[src/rtl/lsu_rvdmem_if.sv]
// -----------------------------------------------------------------------------
// lsu_rvdmem_if
// Bundles the three buses of the load/store unit:
//   req_*  : pipeline request (valid/ready), master -> slave
//   rsp_*  : registered response (valid/ready), slave -> master
//   mem_*  : single-port data memory, byte write enables, 1-cycle read latency
// The LSU is the slave of the pipeline side and drives the memory side.
// -----------------------------------------------------------------------------
interface lsu_rvdmem_if #(
  parameter int DATA_WIDTH = 64,
  parameter int ADDR_WIDTH = 64
);
  logic                      req_valid;
  logic                      req_ready;
  logic                      req_we;
  logic [1:0]                req_size;
  logic                      req_unsigned;
  logic [ADDR_WIDTH-1:0]     req_addr;
  logic [DATA_WIDTH-1:0]     req_wdata;
  logic [4:0]                req_rd;

  logic                      rsp_valid;
  logic                      rsp_ready;
  logic [DATA_WIDTH-1:0]     rsp_rdata;
  logic [4:0]                rsp_rd;
  logic                      rsp_we;
  logic                      rsp_err;

  logic [ADDR_WIDTH-1:0]     mem_addr;
  logic [DATA_WIDTH-1:0]     mem_wdata;
  logic [DATA_WIDTH/8-1:0]   mem_wen;
  logic [DATA_WIDTH-1:0]     mem_rdata;

  modport slave (
    input  req_valid, req_we, req_size, req_unsigned, req_addr, req_wdata, req_rd,
    output req_ready,
    output rsp_valid, rsp_rdata, rsp_rd, rsp_we, rsp_err,
    input  rsp_ready,
    output mem_addr, mem_wdata, mem_wen,
    input  mem_rdata
  );

  modport master (
    output req_valid, req_we, req_size, req_unsigned, req_addr, req_wdata, req_rd,
    input  req_ready,
    input  rsp_valid, rsp_rdata, rsp_rd, rsp_we, rsp_err,
    output rsp_ready,
    input  mem_addr, mem_wdata, mem_wen,
    output mem_rdata
  );
endinterface

[src/rtl/lsu_rvdmem.sv]
// -----------------------------------------------------------------------------
// lsu_rvdmem
// RV64 load/store unit driving a synchronous single-port data memory.
// One request at a time: stores write in the cycle after accept, loads read
// then extract/extend the addressed lanes into a registered response.
// Misaligned requests answer with err=1 and never touch memory.
// Ports:
//   clk    : clock, all state changes on posedge
//   rst_n  : asynchronous active-low reset
//   bus    : lsu_rvdmem_if.slave (req_*, rsp_*, mem_* buses)
// Only DATA_WIDTH = 64 is supported.
//
// state  | meaning
// IDLE   | ready for a request (req_ready=1)
// ACCESS | memory address/wen/wdata presented; store writes here
// WAIT   | load data returning from memory, captured at next edge
// RESP   | response held until rsp_ready
// -----------------------------------------------------------------------------
module lsu_rvdmem #(
  parameter int DATA_WIDTH = 64,
  parameter int ADDR_WIDTH = 64
) (
  input  logic            clk,
  input  logic            rst_n,
  lsu_rvdmem_if.slave     bus
);

  typedef enum logic [1:0] {
    IDLE   = 2'd0,
    ACCESS = 2'd1,
    WAIT   = 2'd2,
    RESP   = 2'd3
  } state_t;

  state_t state, state_nxt;

  logic        r_we;
  logic        r_unsigned;
  logic [1:0]  r_size;
  logic [2:0]  r_lane;

  logic        accept;
  logic        misaligned;
  logic [2:0]  lane;
  logic [7:0]  byte_mask;
  logic [63:0] data_mask;
  logic [7:0]  wen_lane;
  logic [63:0] wdata_lane;
  logic [63:0] rdata_shift;
  logic [63:0] load_ext;

  // Gated with rst_n so ready reads 0 for the whole reset interval.
  assign bus.req_ready = rst_n & (state == IDLE);
  assign accept        = bus.req_valid & (state == IDLE);
  assign lane          = bus.req_addr[2:0];

  // Request decode: alignment, byte enables and lane-shifted store data.
  always_comb begin
    misaligned = 1'b0;
    byte_mask  = 8'h01;
    unique case (bus.req_size)
      2'd0: begin misaligned = 1'b0;             byte_mask = 8'h01; end
      2'd1: begin misaligned = lane[0];          byte_mask = 8'h03; end
      2'd2: begin misaligned = |lane[1:0];       byte_mask = 8'h0f; end
      2'd3: begin misaligned = |lane;            byte_mask = 8'hff; end
    endcase
    data_mask = '0;
    for (int b = 0; b < 8; b++) begin
      data_mask[8*b +: 8] = {8{byte_mask[b]}};
    end
    // Alignment guarantees the shifted mask never spills past lane 7.
    wen_lane   = byte_mask << lane;
    wdata_lane = (bus.req_wdata & data_mask) << {lane, 3'b000};
  end

  // Load extraction from the lanes captured at accept.
  always_comb begin
    rdata_shift = bus.mem_rdata >> {r_lane, 3'b000};
    load_ext    = rdata_shift;
    unique case (r_size)
      2'd0: load_ext = r_unsigned ? {56'd0, rdata_shift[7:0]}
                                  : {{56{rdata_shift[7]}}, rdata_shift[7:0]};
      2'd1: load_ext = r_unsigned ? {48'd0, rdata_shift[15:0]}
                                  : {{48{rdata_shift[15]}}, rdata_shift[15:0]};
      2'd2: load_ext = r_unsigned ? {32'd0, rdata_shift[31:0]}
                                  : {{32{rdata_shift[31]}}, rdata_shift[31:0]};
      2'd3: load_ext = rdata_shift;
    endcase
  end

  always_comb begin
    state_nxt = state;
    unique case (state)
      IDLE:   if (accept) state_nxt = misaligned ? RESP : ACCESS;
      ACCESS: state_nxt = r_we ? RESP : WAIT;
      WAIT:   state_nxt = RESP;
      RESP:   if (bus.rsp_ready) state_nxt = IDLE;
    endcase
  end

  always_ff @(posedge clk or negedge rst_n) begin
    if (!rst_n) begin
      state <= IDLE;
    end else begin
      state <= state_nxt;
    end
  end

  always_ff @(posedge clk or negedge rst_n) begin
    if (!rst_n) begin
      r_we          <= 1'b0;
      r_unsigned    <= 1'b0;
      r_size        <= 2'd0;
      r_lane        <= 3'd0;
      bus.mem_addr  <= '0;
      bus.mem_wdata <= '0;
      bus.mem_wen   <= '0;
      bus.rsp_valid <= 1'b0;
      bus.rsp_rdata <= '0;
      bus.rsp_rd    <= '0;
      bus.rsp_we    <= 1'b0;
      bus.rsp_err   <= 1'b0;
    end else begin
      // ACCESS lasts exactly one cycle, so enables only live for that cycle.
      bus.mem_wen   <= '0;
      bus.rsp_valid <= (state_nxt == RESP);

      if (accept) begin
        r_we          <= bus.req_we;
        r_unsigned    <= bus.req_unsigned;
        r_size        <= bus.req_size;
        r_lane        <= lane;
        bus.rsp_rd    <= bus.req_rd;
        bus.rsp_we    <= bus.req_we;
        bus.rsp_err   <= misaligned;
        bus.rsp_rdata <= '0;
        if (!misaligned) begin
          bus.mem_addr <= {3'b000, bus.req_addr[ADDR_WIDTH-1:3]};
          if (bus.req_we) begin
            bus.mem_wdata <= wdata_lane;
            bus.mem_wen   <= wen_lane;
          end
        end
      end

      if (state == WAIT) begin
        bus.rsp_rdata <= load_ext;
      end
    end
  end

endmodule

[src/flat_wrapper.sv]
// flat-port wrapper written by rule: the top's interface ports become plain ports
module lsu_rvdmem_flat 
#(
  parameter int DATA_WIDTH = 64,
  parameter int ADDR_WIDTH = 64
)
  (clk, rst_n, bus_req_valid, bus_req_we, bus_req_size, bus_req_unsigned, bus_req_addr, bus_req_wdata, bus_req_rd, bus_req_ready, bus_rsp_valid, bus_rsp_rdata, bus_rsp_rd, bus_rsp_we, bus_rsp_err, bus_rsp_ready, bus_mem_addr, bus_mem_wdata, bus_mem_wen, bus_mem_rdata);
  lsu_rvdmem_if #(.DATA_WIDTH(DATA_WIDTH), .ADDR_WIDTH(ADDR_WIDTH)) bus_i ();
  input  logic clk;
  input  logic rst_n;
  input wire logic [$bits(bus_i.req_valid)-1:0] bus_req_valid;
  input wire logic [$bits(bus_i.req_we)-1:0] bus_req_we;
  input wire logic [$bits(bus_i.req_size)-1:0] bus_req_size;
  input wire logic [$bits(bus_i.req_unsigned)-1:0] bus_req_unsigned;
  input wire logic [$bits(bus_i.req_addr)-1:0] bus_req_addr;
  input wire logic [$bits(bus_i.req_wdata)-1:0] bus_req_wdata;
  input wire logic [$bits(bus_i.req_rd)-1:0] bus_req_rd;
  output wire logic [$bits(bus_i.req_ready)-1:0] bus_req_ready;
  output wire logic [$bits(bus_i.rsp_valid)-1:0] bus_rsp_valid;
  output wire logic [$bits(bus_i.rsp_rdata)-1:0] bus_rsp_rdata;
  output wire logic [$bits(bus_i.rsp_rd)-1:0] bus_rsp_rd;
  output wire logic [$bits(bus_i.rsp_we)-1:0] bus_rsp_we;
  output wire logic [$bits(bus_i.rsp_err)-1:0] bus_rsp_err;
  input wire logic [$bits(bus_i.rsp_ready)-1:0] bus_rsp_ready;
  output wire logic [$bits(bus_i.mem_addr)-1:0] bus_mem_addr;
  output wire logic [$bits(bus_i.mem_wdata)-1:0] bus_mem_wdata;
  output wire logic [$bits(bus_i.mem_wen)-1:0] bus_mem_wen;
  input wire logic [$bits(bus_i.mem_rdata)-1:0] bus_mem_rdata;
  assign bus_i.req_valid = bus_req_valid;
  assign bus_i.req_we = bus_req_we;
  assign bus_i.req_size = bus_req_size;
  assign bus_i.req_unsigned = bus_req_unsigned;
  assign bus_i.req_addr = bus_req_addr;
  assign bus_i.req_wdata = bus_req_wdata;
  assign bus_i.req_rd = bus_req_rd;
  assign bus_req_ready = bus_i.req_ready;
  assign bus_rsp_valid = bus_i.rsp_valid;
  assign bus_rsp_rdata = bus_i.rsp_rdata;
  assign bus_rsp_rd = bus_i.rsp_rd;
  assign bus_rsp_we = bus_i.rsp_we;
  assign bus_rsp_err = bus_i.rsp_err;
  assign bus_i.rsp_ready = bus_rsp_ready;
  assign bus_mem_addr = bus_i.mem_addr;
  assign bus_mem_wdata = bus_i.mem_wdata;
  assign bus_mem_wen = bus_i.mem_wen;
  assign bus_i.mem_rdata = bus_mem_rdata;
  lsu_rvdmem #(.DATA_WIDTH(DATA_WIDTH), .ADDR_WIDTH(ADDR_WIDTH)) u_core (.clk(clk), .rst_n(rst_n), .bus(bus_i));
endmodule
[config.mk]
export PLATFORM = ihp-sg13g2
export DESIGN_NAME = lsu_rvdmem_flat
export DESIGN_NICKNAME = d
export VERILOG_FILES = /design/src/rtl/lsu_rvdmem_if.sv /design/src/rtl/lsu_rvdmem.sv /design/src/flat_wrapper.sv
export SDC_FILE = /design/constraint.sdc
export NUM_CORES = 1
export LEC_CHECK = 0
export BUFFER_PORTS_ARGS = -buffer_cell sg13g2_buf_2
export CORE_UTILIZATION = 48
export CTS_CLUSTER_DIAMETER = 100
export DETAILED_ROUTE_END_ITERATION = 10
export PLACE_DENSITY = 0.84
export SYNTH_ARGS = -nofsm -noshare
export SYNTH_HDL_FRONTEND = slang
export SYNTH_SLANG_ARGS = --single-unit
export TNS_END_PERCENT = 20
[constraint.sdc]
create_clock -name clk -period 1.4 [get_ports clk]
set_input_delay 0.14 -clock clk [delete_from_list [all_inputs] [get_ports clk]]
set_output_delay 0.14 -clock clk [all_outputs]
set_load 0.03 [all_outputs]
[ihp-sg13g2_excerpts/config.mk]
# Some lines of ihp-sg13g2/config.mk
# The design's config.mk overrides what is set with ?=.
export DONT_USE_CELLS += \
sg13g2_lgcp_1 \
sg13g2_sighold \
sg13g2_slgcp_1 \
sg13g2_dfrbp_2
export IO_PLACER_V ?= Metal2
export IO_PLACER_H ?= Metal3
export CORE_MARGIN ?= 17.5
export PLACE_DENSITY ?= 0.65
export MIN_ROUTING_LAYER    ?= Metal2
export MAX_ROUTING_LAYER    ?= Metal5
[ihp-sg13g2_excerpts/tech.lef]
# Some lines of ihp-sg13g2/lef/sg13g2_tech.lef
LAYER Metal2
  TYPE ROUTING ;
  DIRECTION VERTICAL ;
  PITCH 0.48 ;
  WIDTH 0.20 ;
END Metal2
LAYER Metal3
  TYPE ROUTING ;
  DIRECTION HORIZONTAL ;
  PITCH 0.42 ;
  WIDTH 0.20 ;
END Metal3
LAYER Metal4
  TYPE ROUTING ;
  DIRECTION VERTICAL ;
  PITCH 0.48 ;
  WIDTH 0.20 ;
END Metal4
LAYER Metal5
  TYPE ROUTING ;
  DIRECTION HORIZONTAL ;
  PITCH 0.42 ;
  WIDTH 0.20 ;
END Metal5
# Some lines of ihp-sg13g2/lef/sg13g2_stdcell.lef
SITE CoreSite
  CLASS CORE ;
  SIZE 0.48 BY 3.78 ;
END CoreSite
[ihp-sg13g2_excerpts/setRC.tcl]
# Some lines of ihp-sg13g2/setRC.tcl
# kohm/um and pF/um, for estimates until the routed wires are extracted.
set_layer_rc -layer Metal2 -resistance 2.53519E-03 -capacitance 1.69121E-04
set_layer_rc -layer Metal3 -resistance 1.54329E-03 -capacitance 1.82832E-04
set_layer_rc -layer Metal4 -resistance 6.31424E-04 -capacitance 1.66454E-04
set_layer_rc -layer Metal5 -resistance 6.84051E-04 -capacitance 8.57431E-05
set_wire_rc -signal -resistance 2.07259E-03 -capacitance 1.73072E-04
set_wire_rc -clock -resistance 2.48603E-03 -capacitance 1.44812E-04
[ihp-sg13g2_excerpts/cells.lib]
/* Excerpt of the cell library that the flow read, with its values unchanged. It holds, for a
   selection of cell families, the type with the most instances after synthesis of run 1. It also
   covers part of the worst setup path after synthesis of run 1. Delay tables are given for some
   arcs of that path, cut to the rows and columns near its slews and loads. Where several tables fit
   an arc's edges, the slowest sets its delay; tables that set no delay on this path are left out.
   The other tables are samples, cut to their first index points. Everything else is left out. */
/* ihp-sg13g2/lib/sg13g2_stdcell_typ_1p20V_25C.lib */
library (sg13g2_stdcell_typ_1p20V_25C) {
  delay_model : table_lookup;
  capacitive_load_unit (1,pf);
  leakage_power_unit : "1pW";
  time_unit : "1ns";
  voltage_unit : "1V";
  input_threshold_pct_fall : 50;
  input_threshold_pct_rise : 50;
  nom_temperature : 25;
  nom_voltage : 1.2;
  output_threshold_pct_fall : 50;
  output_threshold_pct_rise : 50;
  slew_lower_threshold_pct_fall : 20;
  slew_lower_threshold_pct_rise : 20;
  slew_upper_threshold_pct_fall : 80;
  slew_upper_threshold_pct_rise : 80;
  operating_conditions (sg13g2_stdcell_typ_1p20V_25C) {
    process : 1;
    temperature : 25;
    voltage : 1.2;
  }
  lu_table_template (TIMING_DELAY_7x7ds1) {
    variable_1 : input_net_transition;
    variable_2 : total_output_net_capacitance;
  }
  power_lut_template (passive_POWER_7x1ds1) {
    variable_1 : input_transition_time;
  }
  cell (sg13g2_a22oi_1) {
    area : 10.8486;
    pin (Y) {
      direction : "output";
      function : "!((A1*A2)+(B1*B2))";
      timing () {
        related_pin : "B2";
        timing_sense : negative_unate;
        timing_type : combinational;
        when : "(A1 * !A2)";
        cell_rise (TIMING_DELAY_7x7ds1) {
          index_1 ("0.0186, 0.0966, 0.174");
          index_2 ("0.001, 0.0234");
          values ( \
            "0.0488768, 0.181292", \
            "0.0767183, 0.216653", \
            "0.0944001, 0.250369" \
          );
        }
      }
    }
    pin (A1) {
      direction : "input";
      capacitance : 0.00310361;
    }
    pin (A2) {
      direction : "input";
      capacitance : 0.00309569;
    }
    pin (B1) {
      direction : "input";
      capacitance : 0.00303787;
    }
    pin (B2) {
      direction : "input";
      capacitance : 0.00301539;
    }
  }
  cell (sg13g2_buf_8) {
    area : 23.5872;
    pin (X) {
      direction : "output";
      function : "A";
      timing () {
        related_pin : "A";
        timing_sense : positive_unate;
        timing_type : combinational;
        cell_rise (TIMING_DELAY_7x7ds1) {
          index_1 ("0.0186, 0.0966, 0.174");
          index_2 ("0.001, 0.1872, 0.312");
          values ( \
            "0.0558704, 0.128711, 0.172578", \
            "0.0936785, 0.167695, 0.211413", \
            "0.118276, 0.194256, 0.23788" \
          );
        }
      }
    }
    pin (A) {
      direction : "input";
      capacitance : 0.00856578;
    }
  }
  cell (sg13g2_dfrbpq_1) {
    area : 48.9888;
    cell_leakage_power : 510.516;
    pin (Q) {
      direction : "output";
      function : "IQ";
      timing () {
        related_pin : "CLK";
        timing_sense : non_unate;
        timing_type : rising_edge;
        cell_rise (TIMING_DELAY_7x7ds1) {
          index_1 ("0.0186, 0.0966, 0.174");
          index_2 ("0.001, 0.0234");
          values ( \
            "0.156312, 0.221556", \
            "0.193883, 0.259702", \
            "0.219552, 0.28525" \
          );
        }
      }
    }
    pin (CLK) {
      direction : "input";
      capacitance : 0.00276968;
      internal_power () {
        rise_power (passive_POWER_7x1ds1) {
          index_1 ("0.0186, 0.0966, 0.174");
          values ( \
            "0.0110468, 0.0106605, 0.0106869" \
          );
        }
      }
    }
    pin (D) {
      direction : "input";
      capacitance : 0.00141962;
    }
    pin (RESET_B) {
      direction : "input";
      capacitance : 0.00508666;
    }
    ff (IQ,IQN) {
      clear : "RESET_B'";
      clocked_on : "CLK";
      next_state : "D";
    }
  }
  cell (sg13g2_mux2_1) {
    area : 18.144;
    cell_leakage_power : 246.339;
    pin (X) {
      direction : "output";
      function : "(!S*A0)+(S*A1)";
      timing () {
        related_pin : "S";
        timing_sense : negative_unate;
        timing_type : combinational;
        when : "(A0 * !A1)";
        cell_fall (TIMING_DELAY_7x7ds1) {
          index_1 ("0.0186, 0.0966");
          index_2 ("0.001, 0.0234");
          values ( \
            "0.138607, 0.204684", \
            "0.171992, 0.237997" \
          );
        }
      }
    }
    pin (A0) {
      direction : "input";
      capacitance : 0.00278055;
    }
    pin (A1) {
      direction : "input";
      capacitance : 0.00288461;
    }
    pin (S) {
      direction : "input";
      capacitance : 0.00505031;
    }
  }
  cell (sg13g2_mux4_1) {
    area : 38.1024;
    pin (X) {
      direction : "output";
      function : "(A0*(!S0*!S1))+(A1*(S0*!S1))+(A2*(!S0*S1))+(A3*(S0*S1))";
      timing () {
        related_pin : "A3";
        timing_sense : positive_unate;
        timing_type : combinational;
        cell_fall (TIMING_DELAY_7x7ds1) {
          index_1 ("0.0186, 0.0966");
          index_2 ("0.001, 0.0234");
          values ( \
            "0.171646, 0.252591", \
            "0.202228, 0.283032" \
          );
        }
      }
    }
    pin (A0) {
      direction : "input";
      capacitance : 0.0027824;
    }
    pin (A1) {
      direction : "input";
      capacitance : 0.00275974;
    }
    pin (A2) {
      direction : "input";
      capacitance : 0.00278105;
    }
    pin (A3) {
      direction : "input";
      capacitance : 0.00284281;
    }
    pin (S0) {
      direction : "input";
      capacitance : 0.00824878;
    }
    pin (S1) {
      direction : "input";
      capacitance : 0.00501805;
    }
  }
  cell (sg13g2_nand2_1) {
    area : 7.2576;
    cell_leakage_power : 81.2456;
    pin (Y) {
      direction : "output";
      function : "!(A*B)";
    }
    pin (A) {
      direction : "input";
      capacitance : 0.00288593;
    }
    pin (B) {
      direction : "input";
      capacitance : 0.00297812;
    }
  }
  cell (sg13g2_nand2_2) {
    area : 10.8864;
    pin (Y) {
      direction : "output";
      function : "!(A*B)";
      timing () {
        related_pin : "A";
        timing_sense : negative_unate;
        timing_type : combinational;
        cell_fall (TIMING_DELAY_7x7ds1) {
          index_1 ("0.0186, 0.0966");
          index_2 ("0.001, 0.0468");
          values ( \
            "0.027759, 0.128487", \
            "0.0486642, 0.169885" \
          );
        }
      }
    }
    pin (A) {
      direction : "input";
      capacitance : 0.00559162;
    }
    pin (B) {
      direction : "input";
      capacitance : 0.00571313;
    }
  }
  cell (sg13g2_nand2b_2) {
    area : 14.5152;
    pin (Y) {
      direction : "output";
      function : "!(!A_N*B)";
      timing () {
        related_pin : "A_N";
        timing_sense : positive_unate;
        timing_type : combinational;
        cell_rise (TIMING_DELAY_7x7ds1) {
          index_1 ("0.0186, 0.0966");
          index_2 ("0.001, 0.0468, 0.078");
          values ( \
            "0.0679004, 0.13623, 0.179769", \
            "0.107314, 0.176272, 0.219833" \
          );
        }
      }
    }
    pin (A_N) {
      direction : "input";
      capacitance : 0.00219968;
    }
    pin (B) {
      direction : "input";
      capacitance : 0.00561566;
    }
  }
  cell (sg13g2_o21ai_1) {
    area : 9.072;
    cell_leakage_power : 126.64;
    pin (Y) {
      direction : "output";
      function : "!((A1+A2)*B1)";
    }
    pin (A1) {
      direction : "input";
      capacitance : 0.00337155;
    }
    pin (A2) {
      direction : "input";
      capacitance : 0.0033406;
    }
    pin (B1) {
      direction : "input";
      capacitance : 0.00320963;
    }
  }
}
[Yosys cells after proc, flatten, opt, wreduce, memory -nomap -nowiden]
Cells that the tools add are included.
Widths: inputs -> output; s select.
Cells by class
  add/subtract/negate cells: 0
  $mul: 0
  divide/modulo/power cells: 0
  magnitude comparators: 0
  equal/unequal tests: 10
  shifts and indexed selects: 3
  muxes and demuxes: 16
  bitwise gates (word level): 4
  reductions and logical operators: 8
Operator list (count)
  $mux 64: 5
  $pmux 64 s4: 1
  $and 64x64->64: 1
  $shl 64x6->64: 1
  $shr 64x6->64: 1
  $pmux 8 s4: 1
  $mux 8: 3
  $eq 2x2->1 const B: 7
  $pmux 2 s4: 1
  $shl 8x3->8: 1
  $eq 2x1->1 const B: 3
  $logic_not 2->1: 3
  $mux 2: 3
  $pmux 1 s4: 1
  $reduce_and 3->1: 1
  $reduce_or 3->1: 1
  $and 1x1->1: 2
  $reduce_and 2->1: 1
  $reduce_bool 2->1: 1
  $reduce_or 2->1: 1
  $mux 1: 1
  $not 1->1: 1
Word-level totals
  register bits after elaboration: 213
  bits in latches: 0
  bits in writable memories: 0
  ROM bits: 0
  input port bits: 205
  output and inout bits: 209
  word-level logic and storage cells: 53
  memories: 0

[Longest topological paths before layout]
Gate-level depths: netlist of run 1.
  depth in word-level cells: 6
  mapped depth: 9
  depth with buffers taken out: 5

[Worst setup path before layout of run 1]
OpenSTA, ideal clock, no wires.
  path kind: reg2reg
  start point: reg u_core.r_lane[0]
  end point: reg u_core.bus.rsp_rdata[17] (netlist name)
  library setup time: 120 ps
  data arrival time: 1119 ps
  data required time: 1280 ps
  path slack: 161 ps
  cell stages (with the launch flop): 10
  path buffers: 4
  clock period less this slack: 1239 ps
  cell sequence: dfrbpq_1 > buf_8 > buf_16 > mux2_1 > mux4_1 > a22oi_1 > buf_8 > nand2b_2 > buf_8 > nand2_2
On the way
  cells in the longest elaborated chain, start to end: 4
  elaborated cells between the ends (all ways): 6
  those cells by class: 1 x shift; 5 x mux
Ends and longest elaborated chain
  start: declaration: RTL line lsu_rvdmem.sv:40  | logic [2:0] r_lane;
  start signal: assignment: RTL line lsu_rvdmem.sv:132  | r_lane <= lane;
  $shr 64x6->64 (*): RTL line lsu_rvdmem.sv:78  | rdata_shift = bus.mem_rdata >> {r_lane, 3'b000};
  $mux 64, on equally long branches: RTL line lsu_rvdmem.sv:85, lsu_rvdmem.sv:81, lsu_rvdmem.sv:83
  $pmux 64 s4 (*): RTL line lsu_rvdmem.sv:80  | unique case (r_size)
  $mux 64 (*): RTL line lsu_rvdmem.sv:146  | if (state == WAIT) begin
Every way passes the cells marked *; elsewhere a longest branch is shown, timed or not.
A chain may end at the register's enable or synchronous reset.

[Worst setup path after layout of run 1]
  start point: reg u_core.r_lane[0]
  end point: reg u_core.bus.rsp_rdata[16] (netlist name)
On the way
  cells in the longest elaborated chain, start to end: 4
  elaborated cells between the ends (all ways): 6
  those cells by class: 1 x shift; 5 x mux
Ends and longest elaborated chain (RTL line)
  $shr 64x6->64 (*): lsu_rvdmem.sv:78
  $mux 64, on equally long branches: lsu_rvdmem.sv:85, lsu_rvdmem.sv:81, lsu_rvdmem.sv:83
  $pmux 64 s4 (*): lsu_rvdmem.sv:80
  $mux 64 (*): lsu_rvdmem.sv:146
Marked as above.

[Use of the excerpt's cells after synthesis of run 1]
Cells by type
  dfrbpq_1: count 213, total area 10434.6 µm²
  mux2_1: count 159, total area 2884.9 µm²
  nand2_1: count 146, total area 1059.6 µm²
  o21ai_1: count 104, total area 943.5 µm²
  a22oi_1: count 96, total area 1041.5 µm²
  mux4_1: count 31, total area 1181.2 µm²
  nand2_2: count 11, total area 119.8 µm²
  buf_8: count 4, total area 94.3 µm²
  nand2b_2: count 1, total area 14.5 µm²
  types not in the excerpt (25): count 408, total area 3899.1 µm²
  total: count 1173, total area 21673.0 µm²

[Slew, load and delay along the worst setup path after synthesis of run 1]
OpenSTA, ideal clock, no wires.
Start of the path
  path kind: reg2reg
  clock arrival at the launching flip-flop: 0.0000 ns
Arc by arc
  dfrbpq_1: timing arc CLK -> Q, edges rise -> rise, input slew 0.0000 ns, output load 0.0087 pF, arc delay 0.1698 ns
  buf_8: timing arc A -> X, edges rise -> rise, input slew 0.0467 ns, output load 0.0299 pF, arc delay 0.0809 ns
  buf_16: timing arc A -> X, edges rise -> rise, input slew 0.0295 ns, output load 0.0403 pF, arc delay 0.0690 ns
  mux2_1: timing arc S -> X, edges rise -> fall, input slew 0.0245 ns, output load 0.0057 pF, arc delay 0.1549 ns
  mux4_1: timing arc A3 -> X, edges fall -> fall, input slew 0.0423 ns, output load 0.0089 pF, arc delay 0.2095 ns
  a22oi_1: timing arc B2 -> Y, edges fall -> rise, input slew 0.0566 ns, output load 0.0087 pF, arc delay 0.1093 ns
  buf_8: timing arc A -> X, edges rise -> rise, input slew 0.1139 ns, output load 0.0300 pF, arc delay 0.1108 ns
  nand2b_2: timing arc A_N -> Y, edges rise -> rise, input slew 0.0326 ns, output load 0.0116 pF, arc delay 0.0909 ns
  buf_8: timing arc A -> X, edges rise -> rise, input slew 0.0418 ns, output load 0.0568 pF, arc delay 0.0891 ns
  nand2_2: timing arc A -> Y, edges rise -> fall, input slew 0.0422 ns, output load 0.0014 pF, arc delay 0.0351 ns
End of the path
  data arrival time: 1.1192 ns
  data required time: 1.2800 ns
  path slack: 0.1608 ns

==> metrics.cfg, run 1 <==
[run_status]
run_status = completed

[clocking]
cts.sinks = 213
cts-root-buf = buf_8
clock_latency_ps = 300
h-tree-depth = 2
tritoncts = built
path_clk_slew_ps = 30
cts_buffers = 33
clockBufferDepth = 3

[global_routing]
grt.overflow.total = 0
grt_usage = 0.1296
grt_max_degree = 9
grt_pass1_wl_um = 90590
grt_pass1_vias = 11690
antenna_found_initial = 0

[worst_setup_path]
crit_arrival_ps = 1530
crit_path_end_kind = register
r2r_slack_ps = 50
reg2reg_to = u_core.bus.rsp_rdata[16]$_DFFE_PN0P_
ff2ff_path_depth = 9
crit_slowest_cell = mux4_1
critPathMaxStageDelay_ps = 260
critPathMaxFanout = 8
startpoint = u_core.r_lane[0]$_DFFE_PN0P_
cp-endpoint = u_core.bus.rsp_rdata[16]$_DFFE_PN0P_
timing.rr.start = u_core.r_lane[0]$_DFFE_PN0P_
path_cells = buf_8 > buf_8 > buf_2 > buf_1 > mux4_1 > nand2_1 > o21ai_1 > a22oi_1 > nand2_1
required_ps = 1580
start_kind = register
crit_type = reg2reg

[die]
die_x_um = 247.5
rows = 55
dieArea_sq_um = 61260
die_y_um = 247.5
start_util = 0.4914
core_area_sq_um = 44110
taps = 0
io_pins = 414

[detailed_routing]
drt-metal2-wl_um = 31670
wirelength_um = 62930
drtAntennaViolNets = 0
drc = 0
drt-pass1-iter-count = 5
route.vias.total = 11804
drt_iter0_drc = 1023
wl_metal4_um = 3952
wl_metal3_um = 27260
wl_per_cell_um = 35.96
vias_per_cell = 6.745

[synth]
synth_xor_area_frac = 0
synthSimpleGateAreaFrac = 0.1194
syn_inst = 1173
ys_ff_latch = 213
synth_comb_area_leader = multiplexers
yosysWarnings = 1
ys_types = 34
syn_area_sq_um = 21680
avgSynthCellArea_sq_um = 18.48
ys_seq_area_frac = 0.4815
synth_compound_area_frac = 0.1494
synth.area.mux_share = 0.1876

[finish]
layout_common_cells = buf_2 (453), dfrbpq_1 (212), buf_1 (160), mux2_1 (159), nand2_1 (146)
n_antenna_cell = 0
fin_util = 0.6358
final_common_cell = buf_2
drive_gt1_frac = 0.3131
fin_nets = 1953
area_growth_pct = 29.38

[pwr]
power_leakage_uw = 1.240
power_density_nw_per_um2 = 1006
vdd_drop_max_mv = 25.21

[sta]
drv_slew = 0
period_needed_ps = 1349
period_share = 0.9633
setup_violations = 0
fmax_ghz = 0.7415
rsz0062_at_grt = true
tns_ps = 0
drv_fanout = 0
worst_slew_pin_slew_ps = 291.1
relSlewSlack = 0.8839
final.setup_skew_ps = 9.353
hold_viol_final = 0

[place]
place.gp.congestion = 0.6142
dp_hpwl_um = 52080
io_buffers = 410

[run]
maxCapViolCount = 0

[worst_hold_path]
hp-class = in2reg

-- repair_timing --
item,in CTS,in global routing
hold endpoints to repair,1,2
setup buffers,0,2
gates resized for setup,1,14
endpoints found under the setup margin,1,47
hold buffers,1,2
-- worst min-delay path by stage --
stage / startpoint / to / slack, ps / cells past startpoint
detailed placement: u_core.bus.mem_wdata[12]$_DFFE_PN0P_ / u_core.bus.mem_wdata[12]$_DFFE_PN0P_ / 280 / 2
global route: bus_req_addr[61] / u_core.bus.mem_addr[58]$_DFFE_PN0P_ / 0.5 / 2
floorplan: rst_n / u_core.bus.mem_addr[0]$_DFFE_PN0P_ / 240 / 0
global placement: u_core.bus.rsp_rdata[0]$_DFFE_PN0P_ / u_core.bus.rsp_rdata[0]$_DFFE_PN0P_ / 270 / 2
CTS: bus_req_addr[55] / u_core.bus.mem_addr[52]$_DFFE_PN0P_ / 4 / 2
finish: bus_req_addr[60] / u_core.bus.mem_addr[57]$_DFFE_PN0P_ / 40 / 2
-- where the power goes --
group	switching [uW]	internal, uW
Combinational	6210	4590
Sequential	939	11500
Clock	1770	3260
-- synthesized netlist by cell type --
master / count / area share
a21oi_1: 55 / 0.023
buf_8: 4 / 0.0044
buf_16: 1 / 0.0021
a221oi_1: 38 / 0.025
nand2_1: 146 / 0.049
a22oi_1: 96 / 0.048
nand3b_1: 16 / 0.0094
and2_1: 30 / 0.013
nand2b_1: 4 / 0.0017
and4_1: 1 / 0.00067
mux4_1: 31 / 0.054
buf_1: 54 / 0.018
or3_1: 4 / 0.0023
nor2_1: 34 / 0.011
and3_1: 5 / 0.0029
nand3_1: 6 / 0.0025
nor2b_1: 21 / 0.0088
nand2b_2: 1 / 0.00067
inv_2: 1 / 0.00033
dfrbpq_1: 213 / 0.48
o21ai_1: 104 / 0.044
nor4_1: 2 / 0.0010
nor2_2: 4 / 0.0020
or2_1: 5 / 0.0021
buf_2: 42 / 0.018
mux2_1: 159 / 0.13
nand4_1: 1 / 0.00050
nor3_1: 14 / 0.0059
buf_4: 15 / 0.010
tielo: 1 / 0.00033
a21o_1: 16 / 0.0094
nor2b_2: 1 / 0.00059
inv_1: 37 / 0.0093
nand2_2: 11 / 0.0055
-- stage by stage --
step	setup WS [ps]	hold WS, ps	cell area, sq um	total power [uW]	instances
floorplan	160.8	237.0	21690	19050	1175
global placement	58.75	271.4	26470	22660	1708
detailed placement	17.77	275.6	26470	22970	1708
CTS	19.39	4.201	27940	28040	1746
global route	-31.72	0.5128	28050	29280	1750
finish	51.32	35.10	28050	28230	1750
-- state kept, by name, summed over array words and instances (netlist names) --
name and flops:
u_core.bus.mem_addr 61, u_core.bus.mem_wdata 64, u_core.bus.mem_wen 8, u_core.bus.rsp_err 1, u_core.bus.rsp_rd 5, u_core.bus.rsp_rdata 64, u_core.bus.rsp_valid 1, u_core.bus.rsp_we 1
u_core.r_lane 3, u_core.r_size 2, u_core.r_unsigned 1, u_core.state 2
-- routing by layer --
metal	share of wire	vias to the layer above	global-route usage
Metal1	-	5593	-
Metal3	0.43	638	0.1987
Metal4	0.063	12	0.007515
Metal5	0.00054	-	0
Metal2	0.50	5561	0.3260
-- cells by family after synthesis --
family / count (synthesis)
AOI/OAI and AO/OA: 309
buffers and inverters: 154
DFF: 213
muxes: 190
other: 1
and+or+nand+nor: 306
-- worst max-delay path: cells and delay by family (launching register included) --
family / cells / cell delay (ps)
mux: 1 / 260
buf+inv: 4 / 500
compound gates: 2 / 170
simple gates: 2 / 120
flops: 1 / 190
-- area by class of cell --
type	instances	area, sq um
fillers	2084	16060
repair buffers	654	6017
multi-input cells	805	9910
flip-flops and latches	213	10440
clock buffers	35	1435
inverters	38	208.7
clock inverters	2	16.33
tie cells	3	21.77
No activity file was read; power rests on OpenSTA's default activity.
==> inputs of run 2 (changes only) <==
--- a/config.mk
+++ b/config.mk
@@ -10,6 +10,7 @@
 export CTS_CLUSTER_DIAMETER = 100
 export DETAILED_ROUTE_END_ITERATION = 10
 export PLACE_DENSITY = 0.84
+export SLEW_MARGIN = 30
 export SYNTH_ARGS = -nofsm -noshare
 export SYNTH_HDL_FRONTEND = slang
 export SYNTH_SLANG_ARGS = --single-unit
==> constraint.sdc (replaced) <==
create_clock -name clk -period 1.4 [get_ports clk]
set_input_delay 0.07 -clock clk [delete_from_list [all_inputs] [get_ports clk]]
set_output_delay 0.07 -clock clk [all_outputs]
set_load 0.03 [all_outputs]
==> metrics.cfg, run 2 (synthesis results as in run 1) <==
[run_status]
run_status = completed

[die]
io_pins = 414  ; unchanged
die_y_um = 247.5  ; unchanged
dieArea_sq_um = 61260  ; unchanged
rows = 55  ; unchanged
core_area_sq_um = 44110  ; unchanged
taps = 0  ; unchanged
die_x_um = 247.5  ; unchanged
start_util = 0.4914  ; unchanged

[run]
maxCapViolCount = 0  ; unchanged

[sta]
drv_slew = 0  ; unchanged
setup_ws_ps = 43.04  ; -8.277 ps
rsz0062_at_grt = true
setup_violations = 0  ; unchanged
period_share = 0.9693  ; +0.005912
final.setup_skew_ps = 8.906  ; -0.4471 ps
hold_viol_final = 0  ; unchanged
drv_fanout = 0  ; unchanged
worst_slew_pin_slew_ps = 427.9  ; +136.8 ps
period_needed_ps = 1357  ; +8.277 ps
fmax_ghz = 0.7369  ; -0.61%
relSlewSlack = 0.8293  ; -0.05455

[pwr]
vdd_drop_max_mv = 19.86  ; -21%
power_leakage_uw = 1.205  ; -2.8%
power_density_nw_per_um2 = 983.6  ; -2.3%

[clocking]
h-tree-depth = 2  ; unchanged
cts_buffers = 33  ; unchanged
clockBufferDepth = 3  ; unchanged
path_clk_slew_ps = 30  ; about the same
cts.sinks = 213  ; unchanged
cts-root-buf = buf_8
cts_setup_buffers = 0  ; unchanged
tritoncts = built
clock_latency_ps = 310  ; about the same

[finish]
multiInputGateArea_sq_um = 9903  ; about the same
final_common_cell = buf_2
layout_common_cells = buf_2 (448), dfrbpq_1 (212), buf_1 (161), mux2_1 (159), nand2_1 (145)
layoutNonFillerInstCount = 1802  ; +3.0%
n_antenna_cell = 0  ; unchanged
reg_top3 = u_core.bus.mem_wdata x64, u_core.bus.rsp_rdata x64, u_core.bus.mem_addr x61
fin_nets = 2006  ; +2.7%
drive_gt1_frac = 0.2930  ; -0.02014
area_growth_pct = 33.51
n_fill_cell = 2003  ; -3.9%
seq_area_sq_um = 10440  ; unchanged

[worst_setup_path]
required_ps = 1570  ; about the same
critPathMaxFanout = 8  ; unchanged
crit_arrival_ps = 1530  ; about the same
start_kind = register
crit_type = reg2reg
crit_path_end_kind = register

[global_routing]
grt_pass1_wl_um = 94330  ; +4.1%
grt_usage = 0.1352  ; +0.005645
antenna_found_initial = 0  ; unchanged
grt.overflow.total = 0  ; unchanged
grt_max_degree = 9  ; unchanged
grt_pass1_vias = 11775  ; +0.73%

[detailed_routing]
wl_per_cell_um = 36.46  ; +1.4%
vias_per_cell = 6.805  ; +0.88%
drc = 0  ; unchanged
route.vias.total = 12262  ; +3.9%
wl_metal4_um = 4169  ; +5.5%
wirelength_um = 65700  ; +4.4%
drt_iter0_drc = 1225  ; +20%
wl_metal3_um = 27870  ; +2.2%
drt-metal2-wl_um = 33540  ; +5.9%
drtAntennaViolNets = 0  ; unchanged
drt-pass1-iter-count = 5  ; unchanged

[place]
dp_hpwl_um = 51150  ; -1.8%
pre_cts_ws_ps = 13.89  ; -3.882 ps
place.gp.congestion = 0.6128  ; -0.23%
io_buffers = 410  ; unchanged
post-place-cells = 1691  ; -1.0%

[worst_hold_path]
hp-class = in2reg

## run 2: cell types whose count changed in the layout (fill, tap and decap cells not counted), moves of 4 or more
cell / change
dlygate4sd3_1: +72
buf_2: -5
buf_4: -13
buf_8: -4
## run 2: worst paths after layout
check                                                     from                                   end  slack (ps)  depth (start not counted)
setup / recovery                  u_core.r_lane[0]$_DFFE_PN0P_  u_core.bus.rsp_rdata[12]$_DFFE_PN0P_          40                         10
hold / removal                                 bus_req_size[0]          u_core.r_size[0]$_DFFE_PN0P_          30                          2
setup reg to reg                  u_core.r_lane[0]$_DFFE_PN0P_  u_core.bus.rsp_rdata[12]$_DFFE_PN0P_          40                         10
hold reg to reg            u_core.bus.mem_wdata[8]$_DFFE_PN0P_   u_core.bus.mem_wdata[8]$_DFFE_PN0P_         280                          2
max in group asynchronous                                rst_n    u_core.bus.mem_addr[4]$_DFFE_PN0P_         790                          4
min in group asynchronous                                rst_n  u_core.bus.mem_wdata[35]$_DFFE_PN0P_          50                          2
## run 2: per-layer routing
layer / vias up / track usage / part of all wire
Metal1: 5698 / - / -
Metal2: 5900 / 0.3474 / 0.51
Metal3: 652 / 0.2012 / 0.42
Metal4: 12 / 0.007656 / 0.063
Metal5: - / 0.0006210 / 0.0019
## run 2: stage by stage
step	util	TNS (ps)	total power [uW]	hold WS [ps]	instance area [sq um]
detailed placement	0.5947	0	22920	263.7	26230
CTS	0.6554	0	28110	22.04	28910
floorplan	-	0	19050	167.0	21690
global placement	0.5947	0	22620	260.3	26230
global route	0.6561	-39.79	29450	17.32	28940
finish	0.6561	0	28470	34.37	28940
## run 2: power breakdown
| part | switching [uW] | internal (uW) |
|---|---|---|
| clock | 1850 | 3260 |
| combinational | 6270 | 4660 |
| sequential | 976 | 11500 |
## run 2: layout make-up
class / instances / share of cell area
tie cells: 3 / 0.0007524
flip-flops and latches: 213 / 0.3606
clock inverters: 2 / 0.0006270
clock buffers: 34 / 0.04953
repair buffers: 707 / 0.2391
multi-input cells: 805 / 0.3422
inverters: 38 / 0.007210
## run 2: timing repair
action / CTS / global route
setup endpoints to repair: 0 / 38
hold endpoints to repair: 76 / 0
hold buffers: 75 / 0
resized for setup: 0 / 10
## run 2: worst max-delay path, stage by stage (launching register included)
cell	delay, ps
dfrbpq_2	190
buf_8	90
buf_8	90
buf_8	80
buf_8	90
buf_8	90
mux4_1	220
nand2_1	70
o21ai_1	90
nand2_1	100
a22oi_1	110
==> inputs of run 3 (changes only) <==
==> constraint.sdc (replaced) <==
create_clock -name clk -period 1.7 [get_ports clk]
set_input_delay 0.085 -clock clk [delete_from_list [all_inputs] [get_ports clk]]
set_output_delay 0.085 -clock clk [all_outputs]
set_load 0.03 [all_outputs]
==> metrics.cfg, run 3 (synthesis results as in run 1) <==
[clocking]
tritoncts = built
h-tree-depth = 2  ; unchanged
cts-root-buf = buf_8
clockBufferDepth = 3  ; unchanged
cts.sinks = 213  ; unchanged
cts_buffers = 33  ; unchanged
clock_latency_ps = 310  ; about the same
path_clk_slew_ps = 30  ; about the same

[place]
dp_hpwl_um = 51040  ; -0.21%
place.gp.congestion = 0.6200  ; +1.2%
pre_cts_ws_ps = 96.27  ; +82.39 ps
io_buffers = 410  ; unchanged

[pwr]
power_leakage_uw = 1.216  ; +0.86%
power_density_nw_per_um2 = 808.4  ; -18%
vdd_drop_max_mv = 19.71  ; -0.76%

[detailed_routing]
vias_per_cell = 6.749  ; -0.82%
drt-pass1-iter-count = 5  ; unchanged
drtAntennaViolNets = 0  ; unchanged
drc = 0  ; unchanged
drt-metal2-wl_um = 33320  ; -0.66%
route.vias.total = 12054  ; -1.7%
wl_per_cell_um = 36.57  ; +0.31%
wl_metal4_um = 4065  ; -2.5%
drt_iter0_drc = 1075  ; -12%
wl_metal3_um = 27790  ; -0.28%
wirelength_um = 65320  ; -0.58%

[worst_setup_path]
r2r_slack_ps = 90  ; +50 ps
required_ps = 1870  ; +300 ps
critPathMaxFanout = 8  ; unchanged
crit_arrival_ps = 1780  ; +250 ps
crit_path_end_kind = register
crit_type = reg2reg
start_kind = register

[sta]
rsz0062_at_grt = false
tns_ps = 0  ; unchanged
final.setup_skew_ps = 15.80  ; +6.889 ps
drv_fanout = 0  ; unchanged
hold_viol_final = 0  ; unchanged
relSlewSlack = 0.8416  ; +0.01227
worst_slew_pin_slew_ps = 397.1  ; -30.77 ps
drv_slew = 0  ; unchanged
setup_violations = 0  ; unchanged
setup_ws_ps = 91.95  ; +48.90 ps
period_needed_ps = 1608  ; +251.1 ps
fmax_ghz = 0.6219  ; -16%
period_share = 0.9459  ; -0.02334

[finish]
final_common_cell = buf_2
drive_gt1_frac = 0.2777  ; -0.01529
n_fill_cell = 2054  ; +2.5%
area_growth_pct = 31.96
n_antenna_cell = 0  ; unchanged
layout_common_cells = buf_2 (431), dfrbpq_1 (213), buf_1 (174), mux2_1 (159), nand2_1 (146)
fin_nets = 1989  ; -0.85%
reg_top3 = u_core.bus.mem_wdata x64, u_core.bus.rsp_rdata x64, u_core.bus.mem_addr x61

[global_routing]
grt.overflow.total = 0  ; unchanged
grt_max_degree = 9  ; unchanged
grt_usage = 0.1353  ; +0.0001407
grt_pass1_vias = 11748  ; -0.23%
antenna_found_initial = 0  ; unchanged
grt_pass1_wl_um = 94390  ; about the same

[die]
core_area_sq_um = 44110  ; unchanged
taps = 0  ; unchanged
io_pins = 414  ; unchanged
start_util = 0.4914  ; unchanged
dieArea_sq_um = 61260  ; unchanged
die_y_um = 247.5  ; unchanged
rows = 55  ; unchanged
die_x_um = 247.5  ; unchanged

[run]
maxCapViolCount = 0  ; unchanged

[worst_hold_path]
hp-class = in2async

[run_status]
run_status = completed

-- run 3: cell types whose count changed in the layout (fill, tap and decap cells not counted), moves of 6 or more --
| cell | before | now |
|---|---|---|
| buf_2 | 448 | 431 |
| buf_1 | 161 | 174 |
| buf_4 | 9 | 3 |
| buf_8 | 19 | 13 |
-- run 3: repair_timing --
action                                  in CTS  in global routing
setup buffers                                0                  0
endpoints found under the setup margin       0                  7
gates resized for setup                      0                  2
hold buffers                                75                  0
hold endpoints to repair                    75                  0
-- run 3: stage by stage --
step	cells	util	area (sq um)	power [uW]	hold slack (ps)
after floorplan	1175	-	21690	15690	182.0
after global placement	1674	0.5881	25940	18460	272.7
after CTS	1786	0.6484	28600	22910	31.07
after detailed placement	1674	0.5881	25940	18690	277.6
after global routing	1786	0.6485	28600	23970	34.02
final	1786	0.6485	28600	23120	55.34
-- run 3: worst max-delay path, stage by stage, from the launching register on --
cell and delay [ps]:
dfrbpq_1 280, buf_1 160, buf_2 170, buf_2 180, buf_1 140, mux2_1 180, a22oi_1 150, o21ai_1 110
nand2_1 60, a22oi_1 70
-- run 3: where the power goes --
part | switching [uW] | internal [uW]
clock | 1470 | 2650
sequential | 839 | 9430
combinational | 5090 | 3650
-- run 3: path summary, 6_finish.rpt --
| check | start | end | cells past startpoint |
|---|---|---|---|
| worst min-delay path | rst_n | u_core.bus.mem_wdata[63]$_DFFE_PN0P_ | 1 |
| max in group asynchronous | rst_n | u_core.bus.mem_addr[29]$_DFFE_PN0P_ | 4 |
| worst min register to register | u_core.bus.mem_wdata[28]$_DFFE_PN0P_ | u_core.bus.mem_wdata[28]$_DFFE_PN0P_ | 2 |
| min in group clk | bus_rsp_ready | u_core.state[0]$_DFF_PN0_ | 4 |
| worst max-delay path | u_core.r_lane[0]$_DFFE_PN0P_ | u_core.bus.rsp_rdata[9]$_DFFE_PN0P_ | 9 |
| worst max register to register | u_core.r_lane[0]$_DFFE_PN0P_ | u_core.bus.rsp_rdata[9]$_DFFE_PN0P_ | 9 |
-- run 3: cell type report --
cell class / count / area [sq um] / area share
multi-input combinational: 805 / 9896 / 0.3460
tie: 3 / 21.77 / 0.0007612
sequential: 213 / 10430 / 0.3648
clock buffer: 34 / 1412 / 0.04935
inverter: 38 / 208.7 / 0.007295
timing repair buffer: 690 / 6606 / 0.2310
clock inverter: 3 / 25.40 / 0.0008880
-- run 3: routing by layer --
layer / global-route usage / share of wire / up-vias
Metal4: 0.008011 / 0.062 / 13
Metal1: - / - / 5666
Metal3: 0.2020 / 0.43 / 650
Metal5: 0 / 0.0022 / -
Metal2: 0.3474 / 0.51 / 5725
